--- src/rtl/dram_controller_banked.sv ---
`default_nettype none
// ============================================================================
// Module      : dram_controller_banked
// Description : FPM DRAM controller for a 68000 bus. It handles multi-bank
//               SIMMs, a programmable address window, configurable CAS wait
//               states, and CAS-before-RAS refresh with a pending flag.
// Revision    : 1.0 - initial release
// ============================================================================
module dram_controller_banked #(
    parameter int          ROW_BITS    = 11,
    parameter int          BANK_BITS   = 1,
    parameter logic [23:0] BASE_ADDR   = 24'h100000,
    parameter int          REFRESH_CNT = 100,
    parameter int          CAS_WAIT    = 1,
    parameter int          RAS_HOLD    = 2,
    parameter int          PRECHARGE   = 2
) (
    input  logic                      CLK,
    input  logic                      RST,
    input  logic                      AS,
    input  logic                      UDS,
    input  logic                      LDS,
    input  logic                      RW,
    input  logic [23:0]               ADDR_IN,
    output logic [ROW_BITS-1:0]       ADDR_OUT,
    output logic [(2**BANK_BITS)-1:0] RAS,
    output logic                      CAS_LOWER,
    output logic                      CAS_UPPER,
    output logic                      WE,
    output logic                      OE,
    output logic                      DTACK_DRAM,
    output logic                      REFRESH_BUSY
);

    localparam int          c_num_banks = 2**BANK_BITS;
    // Address bits spanned by the whole window: bank + row + column + byte.
    localparam int          c_win_bits  = 2*ROW_BITS + 1 + BANK_BITS;
    localparam logic [11:0] c_ref_last  = 12'(REFRESH_CNT - 1);
    localparam logic [2:0]  c_cas_wait  = 3'(CAS_WAIT);
    localparam logic [2:0]  c_ras_hold  = 3'(RAS_HOLD);
    localparam logic [2:0]  c_precharge = 3'(PRECHARGE);

    typedef enum logic [3:0] {
        S_IDLE     = 4'd0,
        S_RAS_ON   = 4'd1,
        S_COL      = 4'd2,
        S_CAS_ON   = 4'd3,
        S_WAIT     = 4'd4,
        S_ACK      = 4'd5,
        S_REF_CAS  = 4'd6,
        S_REF_RAS  = 4'd7,
        S_REF_HOLD = 4'd8,
        S_PRE      = 4'd9
    } state_t;

    state_t                 r_state;
    logic [11:0]            r_ref_cnt;
    logic                   r_pending;
    logic [2:0]             r_cnt;
    logic                   r_abort;
    logic [BANK_BITS-1:0]   r_bank;
    logic [ROW_BITS-1:0]    r_col;
    logic [ROW_BITS-1:0]    r_addr;
    logic [c_num_banks-1:0] r_ras;
    logic                   r_cas_l;
    logic                   r_cas_u;
    logic                   r_we;
    logic                   r_oe;
    logic                   r_dtack;
    logic                   r_busy;

    logic [31:0]            w_addr_ext;
    logic [31:0]            w_base_ext;
    logic [31:0]            w_off;
    logic                   w_in_window;
    logic                   w_sel;
    logic                   w_expire;
    logic                   w_ref_req;
    logic                   w_take_ref;
    logic [ROW_BITS-1:0]    w_row;
    logic [ROW_BITS-1:0]    w_col;
    logic [BANK_BITS-1:0]   w_bank;
    logic                   w_unused_ok;

    // Window decode is done in 32 bits so a window running past the top
    // of the 24-bit CPU space does not wrap around.
    assign w_addr_ext  = {8'h00, ADDR_IN};
    assign w_base_ext  = {8'h00, BASE_ADDR};
    assign w_off       = w_addr_ext - w_base_ext;
    assign w_in_window = (w_addr_ext >= w_base_ext) && ((w_off >> c_win_bits) == 32'd0);
    assign w_sel       = ~AS & w_in_window;
    assign w_col       = w_off[ROW_BITS:1];
    assign w_row       = w_off[2*ROW_BITS:ROW_BITS+1];
    assign w_bank      = w_off[2*ROW_BITS+BANK_BITS:2*ROW_BITS+1];
    assign w_unused_ok = w_off[0];

    // An expiry on the same clock as an IDLE select already counts as a request.
    assign w_expire   = (r_ref_cnt == c_ref_last);
    assign w_ref_req  = r_pending | w_expire;
    assign w_take_ref = (r_state == S_IDLE) && w_ref_req;

    // Free-running refresh timer with a single-entry pending flag.
    always_ff @(posedge CLK or negedge RST) begin
        if (!RST) begin
            r_ref_cnt <= 12'd0;
            r_pending <= 1'b0;
        end else begin
            if (w_expire) r_ref_cnt <= 12'd0;
            else          r_ref_cnt <= r_ref_cnt + 12'd1;
            if (w_take_ref)    r_pending <= 1'b0;
            else if (w_expire) r_pending <= 1'b1;
        end
    end

    // Access / refresh sequencer. All DRAM strobes are registered here.
    always_ff @(posedge CLK or negedge RST) begin
        if (!RST) begin
            r_state <= S_IDLE;
            r_cnt   <= 3'd0;
            r_abort <= 1'b0;
            r_bank  <= '0;
            r_col   <= '0;
            r_addr  <= '0;
            r_ras   <= '1;
            r_cas_l <= 1'b1;
            r_cas_u <= 1'b1;
            r_we    <= 1'b1;
            r_oe    <= 1'b1;
            r_dtack <= 1'b1;
            r_busy  <= 1'b0;
        end else begin
            case (r_state)
                S_IDLE: begin
                    r_abort <= 1'b0;
                    if (w_ref_req) begin
                        r_state <= S_REF_CAS;
                    end else if (w_sel) begin
                        r_addr  <= w_row;
                        r_col   <= w_col;
                        r_bank  <= w_bank;
                        r_we    <= RW;
                        r_state <= S_RAS_ON;
                    end
                end
                S_RAS_ON: begin
                    if (AS) r_abort <= 1'b1;
                    r_ras[r_bank] <= 1'b0;
                    r_state       <= S_COL;
                end
                S_COL: begin
                    if (AS) r_abort <= 1'b1;
                    r_addr  <= r_col;
                    r_state <= S_CAS_ON;
                end
                S_CAS_ON: begin
                    if (AS) r_abort <= 1'b1;
                    r_cas_u <= UDS;
                    r_cas_l <= LDS;
                    r_oe    <= ~RW;
                    r_cnt   <= c_cas_wait;
                    r_state <= S_WAIT;
                end
                S_WAIT: begin
                    // A wait of 0 or 1 both acknowledge on the clock after CAS.
                    if (r_cnt <= 3'd1) begin
                        if (r_abort || AS) begin
                            // Bus cycle already gone: close without DTACK.
                            r_ras   <= '1;
                            r_cas_l <= 1'b1;
                            r_cas_u <= 1'b1;
                            r_we    <= 1'b1;
                            r_oe    <= 1'b1;
                            r_addr  <= '0;
                            r_cnt   <= c_precharge;
                            r_state <= S_PRE;
                        end else begin
                            r_dtack <= 1'b0;
                            r_state <= S_ACK;
                        end
                    end else begin
                        r_cnt <= r_cnt - 3'd1;
                    end
                end
                S_ACK: begin
                    if (AS) begin
                        r_ras   <= '1;
                        r_cas_l <= 1'b1;
                        r_cas_u <= 1'b1;
                        r_we    <= 1'b1;
                        r_oe    <= 1'b1;
                        r_dtack <= 1'b1;
                        r_addr  <= '0;
                        r_cnt   <= c_precharge;
                        r_state <= S_PRE;
                    end
                end
                S_REF_CAS: begin
                    r_cas_l <= 1'b0;
                    r_cas_u <= 1'b0;
                    r_we    <= 1'b1;
                    r_busy  <= 1'b1;
                    r_state <= S_REF_RAS;
                end
                S_REF_RAS: begin
                    r_ras   <= '0;
                    r_cnt   <= c_ras_hold;
                    r_state <= S_REF_HOLD;
                end
                S_REF_HOLD: begin
                    if (r_cnt <= 3'd1) begin
                        r_ras   <= '1;
                        r_cas_l <= 1'b1;
                        r_cas_u <= 1'b1;
                        r_busy  <= 1'b0;
                        r_cnt   <= c_precharge;
                        r_state <= S_PRE;
                    end else begin
                        r_cnt <= r_cnt - 3'd1;
                    end
                end
                S_PRE: begin
                    if (r_cnt <= 3'd1) r_state <= S_IDLE;
                    else               r_cnt   <= r_cnt - 3'd1;
                end
                default: r_state <= S_IDLE;
            endcase
        end
    end

    assign ADDR_OUT     = r_addr;
    assign RAS          = r_ras;
    assign CAS_LOWER    = r_cas_l;
    assign CAS_UPPER    = r_cas_u;
    assign WE           = r_we;
    assign OE           = r_oe;
    assign DTACK_DRAM   = r_dtack;
    assign REFRESH_BUSY = r_busy;

endmodule
`default_nettype wire

--- config.mk ---
export PLATFORM = asap7
export DESIGN_NAME = dram_controller_banked
export DESIGN_NICKNAME = d
export VERILOG_FILES = /design/src/rtl/dram_controller_banked.sv
export SDC_FILE = /design/constraint.sdc
export NUM_CORES = 1
export LEC_CHECK = 0
export ABC_AREA = 1
export BUFFER_PORTS_ARGS = -buffer_cell BUFx2_ASAP7_75t_R
export CAP_MARGIN = 15
export CORE_ASPECT_RATIO = 0.9
export CORE_UTILIZATION = 40
export CORNER = TC
export CTS_CLUSTER_DIAMETER = 30
export CTS_CLUSTER_SIZE = 20
export DETAILED_ROUTE_END_ITERATION = 16
export SLEW_MARGIN = 20
export SYNTH_ARGS = -nofsm -noshare
export SYNTH_HDL_FRONTEND = slang
export SYNTH_SLANG_ARGS = --single-unit
--- constraint.sdc ---
# times in ps, capacitances in fF
create_clock -name CLK -period 775 [get_ports CLK]
set_input_delay 155 -clock CLK [delete_from_list [all_inputs] [get_ports CLK]]
set_output_delay 155 -clock CLK [all_outputs]
set_load 0.5 [all_outputs]
==> After elaboration in Yosys (flattened, before gate mapping) <==
Cells that the tools add are included.
{ "word_totals": {"register_bits": 52, "latchBits": 0, "ram_bits": 0, "rom_bits": 0, "input_bits": 30, "word_cells": 125, "memories": 0} }
{ "classes": {"addsub": 3, "multipliers": 0, "div": 0, "n_lt_le_gt_ge": 4, "eq_ne": 22, "n_shift": 0, "n_mux": 46, "bitwise": 7, "reduce_logical": 28} }
{ "op_table": {"columns": ["op", "n"], "rows": [
  ["11-bit two-way mux", 5],
  ["11-bit case mux with 4 select lines", 1],
  ["4-bit case mux with 10 select lines", 1],
  ["32-bit zero test", 1],
  ["4-bit two-way mux", 7],
  ["24-bit by 21-bit subtractor with 25-bit output, second input constant", 1],
  ["24-bit by 21-bit >= comparator with 1-bit output, second input constant", 1],
  ["2-bit inequality test, second input constant", 9],
  ["3-bit case mux with 6 select lines", 1],
  ["4-bit by 3-bit == test with 1-bit output, second input constant", 4],
  ["3-bit two-way mux", 5],
  ["5-bit AND reduction", 3],
  ["12-bit by 1-bit adder with 12-bit output, second input constant", 1],
  ["12-bit by 7-bit == test with 1-bit output, second input constant", 1],
  ["1-bit two-way mux", 12],
  ["12-bit two-way mux", 1],
  ["4-bit AND reduction", 3],
  ["6-bit AND reduction", 2],
  ["1-bit case mux with 5 select lines", 2],
  ["2-bit case mux with 5 select lines", 1],
  ["5-bit nonzero test", 2],
  ["4-bit by 2-bit == test with 1-bit output, second input constant", 2],
  ["4-bit == test, second input constant", 2],
  ["2-bit two-way mux", 4],
  ["26 further kinds", 38]
]} }

==> Depth between registers and ports, before layout <==
Gate-level depths: netlist of the first run.
{ "logic_depth": {"word_depth": 7, "ltp_mapped": 9, "depth_no_buf": 9} }

==> Worst setup path before layout of the first run <==
Ideal clock, no wire load.
{ "synth_timing": {"path_kind": "input port to flip-flop", "startpoint": "in AS", "endpoint": "reg r_addr[10], in the netlist ADDR_OUT[10]", "setup_time_ps": 21.2, "t_arrival_ps": 339.9, "required_time_ps": 753.8, "slack_ps": 413.9, "path_stages": 9, "path_cell_list": "INVx1 -> NAND2x1 -> OR3x2 -> NAND2x2 -> NOR2x2 -> INVx4 -> BUFx12f -> OAI21x1 -> NAND2x2"} }
{ "synth_between": {"elab_chain_cells": 4, "word_cells_on_any_way": 7, "classes_between": "eq/ne: 3; bitwise: 2; reduce/logical: 2"} }
{ "synth_rtl": {"columns": ["item", "line", "rtl"], "rows": [
  ["start, declared", "20", "input logic AS,"],
  ["1-bit NOT", "91", "assign w_sel = ~AS & w_in_window;"],
  ["1-bit AND", "91", null],
  ["2-bit inequality test (no source line)", null, null],
  ["6-bit AND reduction (no source line) *", null, null],
  ["end signal, assigned", "138", "r_addr <= w_row;"],
  ["end signal, assigned", "152", "r_addr <= r_col;"],
  ["end, declared", "63", "logic [ROW_BITS-1:0] r_addr;"]
]} }
Mark *: on every way between the ends. The rest lies on a longest branch, timed or not.
A chain may end at the register's enable or synchronous reset.

==> Worst setup path after layout of the first run <==
{ "layout_timing": {"startpoint": "in AS", "endpoint": "reg r_addr[1], in the netlist ADDR_OUT[1]"} }
Same word-level chain as after synthesis.

==> results of run 1 <==
[cells in the final DEF, fill, tap and decap left out, types with 2 or more instances in the layout]
| cell | n |
|---|---|
| NAND3x2 | 11 |
| INVx2 | 2 |
| AOI211x1 | 2 |
| AND2x2 | 9 |
| XOR2x2 | 10 |
| OA211x2 | 3 |
| AO21x1 | 6 |
| OR3x2 | 2 |
| AOI21x1 | 10 |
| AND3x1 | 2 |
| OR3x1 | 5 |
| INVx4 | 2 |
| AND2x4 | 2 |
| BUFx3 | 2 |
| OA21x2 | 7 |
| OAI21x1 | 64 |
| BUFx4 | 5 |
| TIEHIx1 | 52 |
| NOR2x2 | 3 |
| BUFx2 | 48 |
| DFFASRHQNx1 | 52 |
| NAND2x2 | 16 |
| INVx3 | 2 |
| NOR3x1 | 2 |
| NAND2x1 | 46 |
| NAND3x1 | 4 |
| NOR2x1 | 35 |
| INVx1 | 80 |
[registers in the layout, indices dropped and copies added (netlist names)]
name,flops
r_state,4
WE,1
DTACK_DRAM,1
r_col,11
CAS_UPPER,1
RAS,2
r_pending,1
CAS_LOWER,1
r_ref_cnt,12
r_abort,1
OE,1
ADDR_OUT,11
r_bank,1
r_cnt,3
REFRESH_BUSY,1
[power breakdown]
| group | leakage [nW] | switching (mW) | internal [mW] |
|---|---|---|---|
| combinational | 31.2 | 0.193 | 0.107 |
| clock | 0.972 | 0.0241 | 0.0185 |
| sequential | 8.54 | 0.0163 | 0.109 |
[stage by stage]
step	cells	power, mW	instance area (um2)	util	worst slack, ps
after floorplan	444	0.4098	56.09	-	413.9
after global placement	563	0.4285	60.61	0.4598	307.9
after detailed placement	563	0.4310	60.61	0.4598	304.8
after CTS	570	0.4730	61.40	0.4658	372.3
after global routing	570	0.4912	61.40	0.4658	363.1
final	570	0.4685	61.40	0.4658	370.8
[metal layers]
layer,vias to the layer above,GRT usage,routed length [um]
M1,1343,-,-
M2,1890,0.1697,400
M3,134,0.1093,395
M4,36,0.02062,69
M5,0,0.02107,34
M6,0,0,0
M7,-,0,0
[area by class of cell]
type / instances / area, um2
Fill cell: 713 / 70.41
Multi-Input combinational cell: 244 / 28.75
Tie cell: 52 / 2.274
Tap cell: 80 / 2.333
Inverter: 86 / 3.937
Clock buffer: 7 / 0.7873
Sequential cell: 52 / 19.71
Timing Repair Buffer: 49 / 3.601
[worst paths after layout]
kind	slack, ps	startpoint	end	cells after the start
min in group asynchronous	108	RST	ADDR_OUT[5]	1
max in group asynchronous	540	RST	DTACK_DRAM	2
max	371	AS	ADDR_OUT[1]	9
min reg2reg	53	r_cnt[2]	r_cnt[2]	1
max reg2reg	391	r_state[0]	ADDR_OUT[1]	8
min	53	r_cnt[2]	r_cnt[2]	1
[kinds of logic (layout without fill, tap and decap cells)]
logic type | count (synthesis) | count (layout) | synth area share
AO/OA/AOI/OAI | 95 | 95 | 0.2038
AND/OR/NAND/NOR | 138 | 138 | 0.2972
buffers and inverters | 96 | 142 | 0.09935
flip-flops | 52 | 52 | 0.3660
XOR/XNOR | 11 | 11 | 0.03276
other | 1 | 52 | 0.0008121
==> impl_metrics.yaml, run 1 <==
worst_setup_path:
  end_kind: "flop"
  arrival_ps: 444
  crit_buf_inv: 3
  slowest_stage: "NOR2x2"
  max_stage_delay_ps: 61
  start_kind: "primary input"
  cp_top_family: "simple AND/OR/NAND/NOR gates"
  worstPathMaxFanout: 12
  worst-setup-path-type: "in2reg"
  cpMostUsedCell: "NAND2x2"
  critPathRequiredTime_ps: 815
  crit_chain: "BUFx2 > INVx1 > NAND2x1 > OR3x2 > NAND2x2 > NOR2x2 > INVx4 > OAI21x1 > NAND2x2"
power_and_ir_drop:
  powerDensity_mw_per_mm2: 7630
  cellLeakagePower_nw: 40.70
  peakVddDrop_mv: 1.693
hold_path:
  worstHoldPathType: "reg2reg"
timing:
  fin_setup_tns_ps: 0
  whs_ps: 53.02
  rsz0062_at_grt: "false"
  max_freq_mhz: 2474
  period_share: 0.5216
  slew_violations: 0
  period_minus_slack_ps: 404.2
  relSlewSlack: 0.5418
  fin_worst_skew_ps: 3.837
  worst_slew_pin_slew_ps: 146.6
  hold_violations: 0
  finalSetupViolCount: 0
synthesis:
  ys_seq_elements: 52
  syn_inst: 393
  synth_top_area_cell: "DFFASRHQNx1"
  synthArstFlopShare: 1.000
  yosys-top-cells-area: "DFFASRHQNx1 (37%), OAI21x1 (14%), NAND2x1 (7.5%), INVx1 (6.5%), NAND3x2 (6.0%)"
  syn_area_um2: 53.86
  syn_area_per_cell_um2: 0.1370
  post_synth_num_cell_types: 34
  synth_most_common_cell: "INVx1"
  synth_commonest_cells: "INVx1 (80), OAI21x1 (64), DFFASRHQNx1 (52), NAND2x1 (46), NOR2x1 (35)"
  yosys.area.top_type_share: 0.3660
  seq_area_frac_synth: 0.3660
  synth-main-ff-cell: "DFFASRHQNx1"
  yosysWarnings: 1
clock_tree:
  cts_setup_buffers: 0
  post_cts_resized: 0
  clock_sinks: 52
  cts_hold_buf: 0
  numCtsBuffers: 5
  h-tree-depth: 2
  cts_tree: "built"
  clk_pin_slew_worst_paths_ps: 27
  cts_buffer_depth: 2
  cts_root_buffer: "BUFx4"
  clock_latency_ps: 59
route:
  post_drt_via_cell_ratio: 5.970
  dr.pass1.iters: 3
  routedWlPerCell_um: 1.579
  first_iter_violations: 86
  drtAntennaViolNets: 0
  drc: 0
  vias: 3403
  drt-total-wl_um: 900
grt:
  grt_max_degree: 30
  grt_first_pass_wirelength_mm: 1.516
  grt_pass1_vias: 3178
  track_usage: 0.06461
  overflow: 0
floorplanning:
  die_w_um: 14.23
  rows: 40
  io_pins: 49
  core_um2: 131.8
  initial_core_util: 0.4086
  die_h_um: 13.01
  die_area_um2: 185.1
placement:
  portBuffers: 47
  place_congestion: 0.5884
  hpwl_um: 734.2
final_layout:
  drive_gt1_frac: 0.2592
  n_antenna_cell: 0
  final_nets: 520
  area_growth_pct: 13.99
run:
  max_cap_viol_count: 0
outcome:
  status: "finished clean"
Note: power is estimated with default switching activity, not from simulation.
==> run 2: changes to the inputs <==
==> constraint.sdc (replaced) <==
# times in ps, capacitances in fF
create_clock -name CLK -period 360 [get_ports CLK]
set_input_delay 72 -clock CLK [delete_from_list [all_inputs] [get_ports CLK]]
set_output_delay 72 -clock CLK [all_outputs]
set_load 0.5 [all_outputs]
==> impl_metrics.yaml, run 2 (synthesis gave the netlist of run 1 again) <==
timing:
  finalSetupViolCount: 0
  period_share: 0.8894
  relSlewSlack: 0.5475
  fin_setup_tns_ps: 0
  rsz0062_at_grt: "false"
  max_freq_mhz: 3123
  period_minus_slack_ps: 320.2
  slew_violations: 0
  hold_violations: 0
  fin_worst_skew_ps: 3.907
  worst_slew_pin_slew_ps: 144.8
clock_tree:
  post_cts_resized: 0
  cts_tree: "built"
  cts_setup_buffers: 0
  clock_sinks: 52
  cts_root_buffer: "BUFx4"
  clk_pin_slew_worst_paths_ps: 29
  h-tree-depth: 2
  numCtsBuffers: 5
  cts_buffer_depth: 2
  clock_latency_ps: 60
  cts_hold_buf: 0
floorplanning:
  die_w_um: 14.23
  die_area_um2: 185.1
  core_um2: 131.8
  die_h_um: 13.01
  io_pins: 49
  rows: 40
  initial_core_util: 0.4086
outcome:
  status: "finished clean"
final_layout:
  drive_gt1_frac: 0.2681
  multi_input_area_um2: 28.75
  seqCellArea_um2: 19.71
  largest_reg_flops: 12
  final_common_cell: "INVx1"
  n_antenna_cell: 0
  nFillCells: 704
  final_cell_mix: "INVx1 (80), OAI21x1 (64), DFFASRHQNx1 (52), TIEHIx1 (52), BUFx2 (48)"
  area_growth_pct: 15.13
  final_nets: 525
  top_register: "r_ref_cnt"
grt:
  grt_first_pass_wirelength_mm: 1.578
  grt_max_degree: 29
  track_usage: 0.06848
  overflow: 0
  grt_pass1_vias: 3346
route:
  drc: 0
  dr.max_layer_used: "M5"
  drtAntennaViolNets: 0
  first_iter_violations: 23
  m3_length_um: 433
  post_drt_via_cell_ratio: 5.891
  wl_m4_um: 56
  wl_m2_um: 414
  vias: 3393
  routedWlPerCell_um: 1.635
  drt-total-wl_um: 942
  dr.pass1.iters: 4
worst_setup_path:
  worstPathMaxFanout: 11
  crit_chain: "INVx4 > NAND2x2 > OR3x2 > NAND2x2 > NOR2x2 > INVx4 > OAI21x1 > NAND2x2"
  critPathRequiredTime_ps: 405
  max_stage_delay_ps: 95
  arrival_ps: 365
  cpMostUsedCell: "NAND2x2"
  slowest_stage: "DFFASRHQNx1"
  start_kind: "flop"
  end_kind: "flop"
  worst-setup-path-type: "reg2reg"
run:
  max_cap_viol_count: 0
power_and_ir_drop:
  powerDensity_mw_per_mm2: 16560
  peakVddDrop_mv: 3.487
  total_power_mw: 1.027
  cellLeakagePower_nw: 41.65
hold_path:
  worstHoldPathType: "in2reg"
placement:
  portBuffers: 47
  place_congestion: 0.5840
  hpwl_um: 772.2
==> run 2: changes by cell type in the layout (fill, tap and decap cells not counted) <==
cell	before	now
BUFx3	2	5
BUFx6f	0	2
BUFx10	1	0
BUFx8	0	1
INVx4	2	3
==> run 2: worst max-delay path: cells and delay by family (launching register included) <==
family | cells | cell delay [ps]
DFF | 1 | 95
and+or+nand+nor | 5 | 130
AOI/OAI and AO/OA | 1 | 18
buffers and inverters | 2 | 55
==> run 2: area by class of cell <==
class | count | area share
Clock buffer | 7 | 0.01223
Clock inverter | 1 | 0.001411
Inverter | 86 | 0.06348
Multi-Input combinational cell | 244 | 0.4637
Sequential cell | 52 | 0.3179
Tap cell | 80 | 0.03762
Tie cell | 52 | 0.03668
Timing Repair Buffer | 54 | 0.06701
==> run 2: final timing paths <==
path	startpoint	end	slack, ps	cells past startpoint
worst max register to register	r_state[0]	ADDR_OUT[6]	40	8
worst max-delay path	r_state[0]	ADDR_OUT[6]	40	8
min in group asynchronous	RST	ADDR_OUT[0]	27	1
max in group asynchronous	RST	r_col[3]	229	2
worst min register to register	r_cnt[2]	r_cnt[2]	53	1
worst min-delay path	ADDR_IN[11]	r_col[10]	25	3
==> run 2: layer usage <==
metal  GRT usage  up-vias
M7             0        -
M6             0        0
M5       0.02656        0
M4       0.02040       35
M3        0.1225      112
M2        0.1695     1893
M1             -     1353
==> run 2: report_power, final <==
group | switching, mW | internal [mW]
Combinational | 0.421 | 0.242
Clock | 0.0549 | 0.0387
Sequential | 0.0349 | 0.236
Total | 0.511 | 0.516
==> run 2: per-stage QoR <==
| stage | instances | instance area (um2) | util | setup slack [ps] | hold WS, ps |
|---|---|---|---|---|---|
| 3_3_place_gp | 568 | 61.16 | 0.4640 | 32.66 | 52.39 |
| 6_report | 576 | 62.01 | 0.4705 | 39.80 | 24.94 |
| 4_1_cts | 576 | 62.01 | 0.4705 | 40.47 | 22.82 |
| 3_5_place_dp | 568 | 61.16 | 0.4640 | 30.30 | 53.58 |
| 5_1_grt | 576 | 62.01 | 0.4705 | 28.09 | 21.22 |
| 2_1_floorplan | 444 | 56.09 | - | 60.69 | 45.33 |
==> run 3: changes to the inputs <==
==> constraint.sdc (replaced) <==
# times in ps, capacitances in fF
create_clock -name CLK -period 360 [get_ports CLK]
set_input_delay 36 -clock CLK [delete_from_list [all_inputs] [get_ports CLK]]
set_output_delay 36 -clock CLK [all_outputs]
set_load 0.5 [all_outputs]
==> impl_metrics.yaml, run 3 (synthesis gave the netlist of run 1 again) <==
final_layout:
  final_nets: 538
  fin_cells: 589
  largest_reg_flops: 12
  final_common_cell: "INVx1"
  final_cell_mix: "INVx1 (80), OAI21x1 (64), BUFx2 (60)"
  top_register: "r_ref_cnt"
  drive_gt1_frac: 0.2868
  n_antenna_cell: 0
  area_growth_pct: 16.89
placement:
  dp_cells: 569
  place_congestion: 0.5902
  hpwl_um: 744.4
  pre_cts_ws_ps: 42.03
  portBuffers: 47
clock_tree:
  post_cts_resized: 0
  clock_latency_ps: 60
  cts_buffer_depth: 2
  cts_setup_buffers: 0
  h-tree-depth: 2
  numCtsBuffers: 5
  clock_sinks: 52
  cts_root_buffer: "BUFx4"
  clk_pin_slew_worst_paths_ps: 30
  cts_tree: "built"
  cts_hold_buf: 11
power_and_ir_drop:
  cellLeakagePower_nw: 42.59
  powerDensity_mw_per_mm2: 16280
  p_clk_frac: 0.086
  power_frac_comb: 0.652
  switching_share: 0.4978
  p_int_mw: 0.5146
  peakVddDrop_mv: 4.297
  total_power_mw: 1.025
  power.switching_mw: 0.5101
  seqPwrFrac: 0.262
route:
  m3_length_um: 418
  vias: 3397
  routedWlPerCell_um: 1.543
  drt-total-wl_um: 909
  drc: 0
  post_drt_via_cell_ratio: 5.767
  dr.pass1.iters: 2
  wl_m2_um: 377
  drtAntennaViolNets: 0
  wl_m4_um: 80
  first_iter_violations: 56
floorplanning:
  rows: 40
  initial_core_util: 0.4086
  io_pins: 49
  die_h_um: 13.01
  die_area_um2: 185.1
  die_w_um: 14.23
  core_um2: 131.8
worst_setup_path:
  rr_startpoint: "r_state[0]"
  arrival_ps: 362
  cp-startpoint: "r_state[0]"
  start_kind: "flop"
  end_kind: "flop"
  worst-setup-path-type: "reg2reg"
  critPathRequiredTime_ps: 402
  worstPathMaxFanout: 6
grt:
  overflow: 0
  grt_pass1_vias: 3248
  grt_first_pass_wirelength_mm: 1.520
  grt_max_degree: 38
  track_usage: 0.06529
timing:
  finalWorstSetupSlack_ps: 39.85
  finalSetupViolCount: 0
  period_share: 0.8893
  max_freq_mhz: 3124
  hold_violations: 0
  fin_setup_tns_ps: 0
  slew_violations: 0
  relSlewSlack: 0.4297
  fin_worst_skew_ps: 4.080
  whs_ps: 3.848
  worst_slew_pin_slew_ps: 182.5
  rsz0062_at_grt: "false"
  period_minus_slack_ps: 320.1
hold_path:
  worstHoldPathType: "in2async"
run:
  max_cap_viol_count: 0
outcome:
  status: "finished clean"
==> run 3: changes by cell type in the layout (fill, tap and decap cells not counted), sizes merged <==
cell / delta
BUF: +12
INV: +1
==> run 3: final timing paths <==
check / to / slack (ps) / cells after the start
hold / removal: ADDR_OUT[5] / 4 / 1
hold reg to reg: r_cnt[2] / 53 / 1
setup reg to reg: ADDR_OUT[0] / 40 / 8
setup / recovery: ADDR_OUT[0] / 40 / 8
min in group CLK: r_col[9] / 5 / 4
max in group asynchronous: REFRESH_BUSY / 256 / 2
==> run 3: worst max-delay path: stages, from the launching register on <==
cell and delay [ps]:
DFFASRHQNx1 95, NAND2x1 42, NOR2x1 31, NAND2x2 21, OAI21x1 16, AOI21x1 33
BUFx6f 36, NAND3x1 13, NAND2x1 12
==> run 3: area by class of cell <==
class | instances | area (um2)
clock buffer | 6 | 0.5832
clock inverter | 2 | 0.1895
fill | 728 | 68.85
inverter | 86 | 3.937
multi-input combinational | 244 | 28.75
sequential | 52 | 19.71
tap | 80 | 2.333
tie | 52 | 2.274
timing repair buffer | 67 | 5.176
==> run 3: metrics by stage <==
step | utilization | area [um2]
floorplan | - | 56.09
global placement | 0.4652 | 61.31
detailed placement | 0.4652 | 61.31
CTS | 0.4771 | 62.88
global route | 0.4777 | 62.96
finish | 0.4777 | 62.96
==> run 3: power groups by stage <==
stage / combinational (mW) / clock (mW) / sequential [mW]
after CTS: 0.675 / 0.0908 / 0.269
final: 0.668 / 0.0878 / 0.269
after detailed placement: 0.672 / 0 / 0.274
after floorplan: 0.614 / 0 / 0.269
after global routing: 0.708 / 0.0952 / 0.272
after global placement: 0.668 / 0 / 0.274
==> run 3: layer usage <==
layer,GRT usage,part of all wire,up-vias
M6,0,0,0
M4,0.02084,0.088,36
M1,-,-,1379
M5,0.02038,0.036,0
M3,0.1193,0.46,154
M7,0,0,-
M2,0.1616,0.41,1828
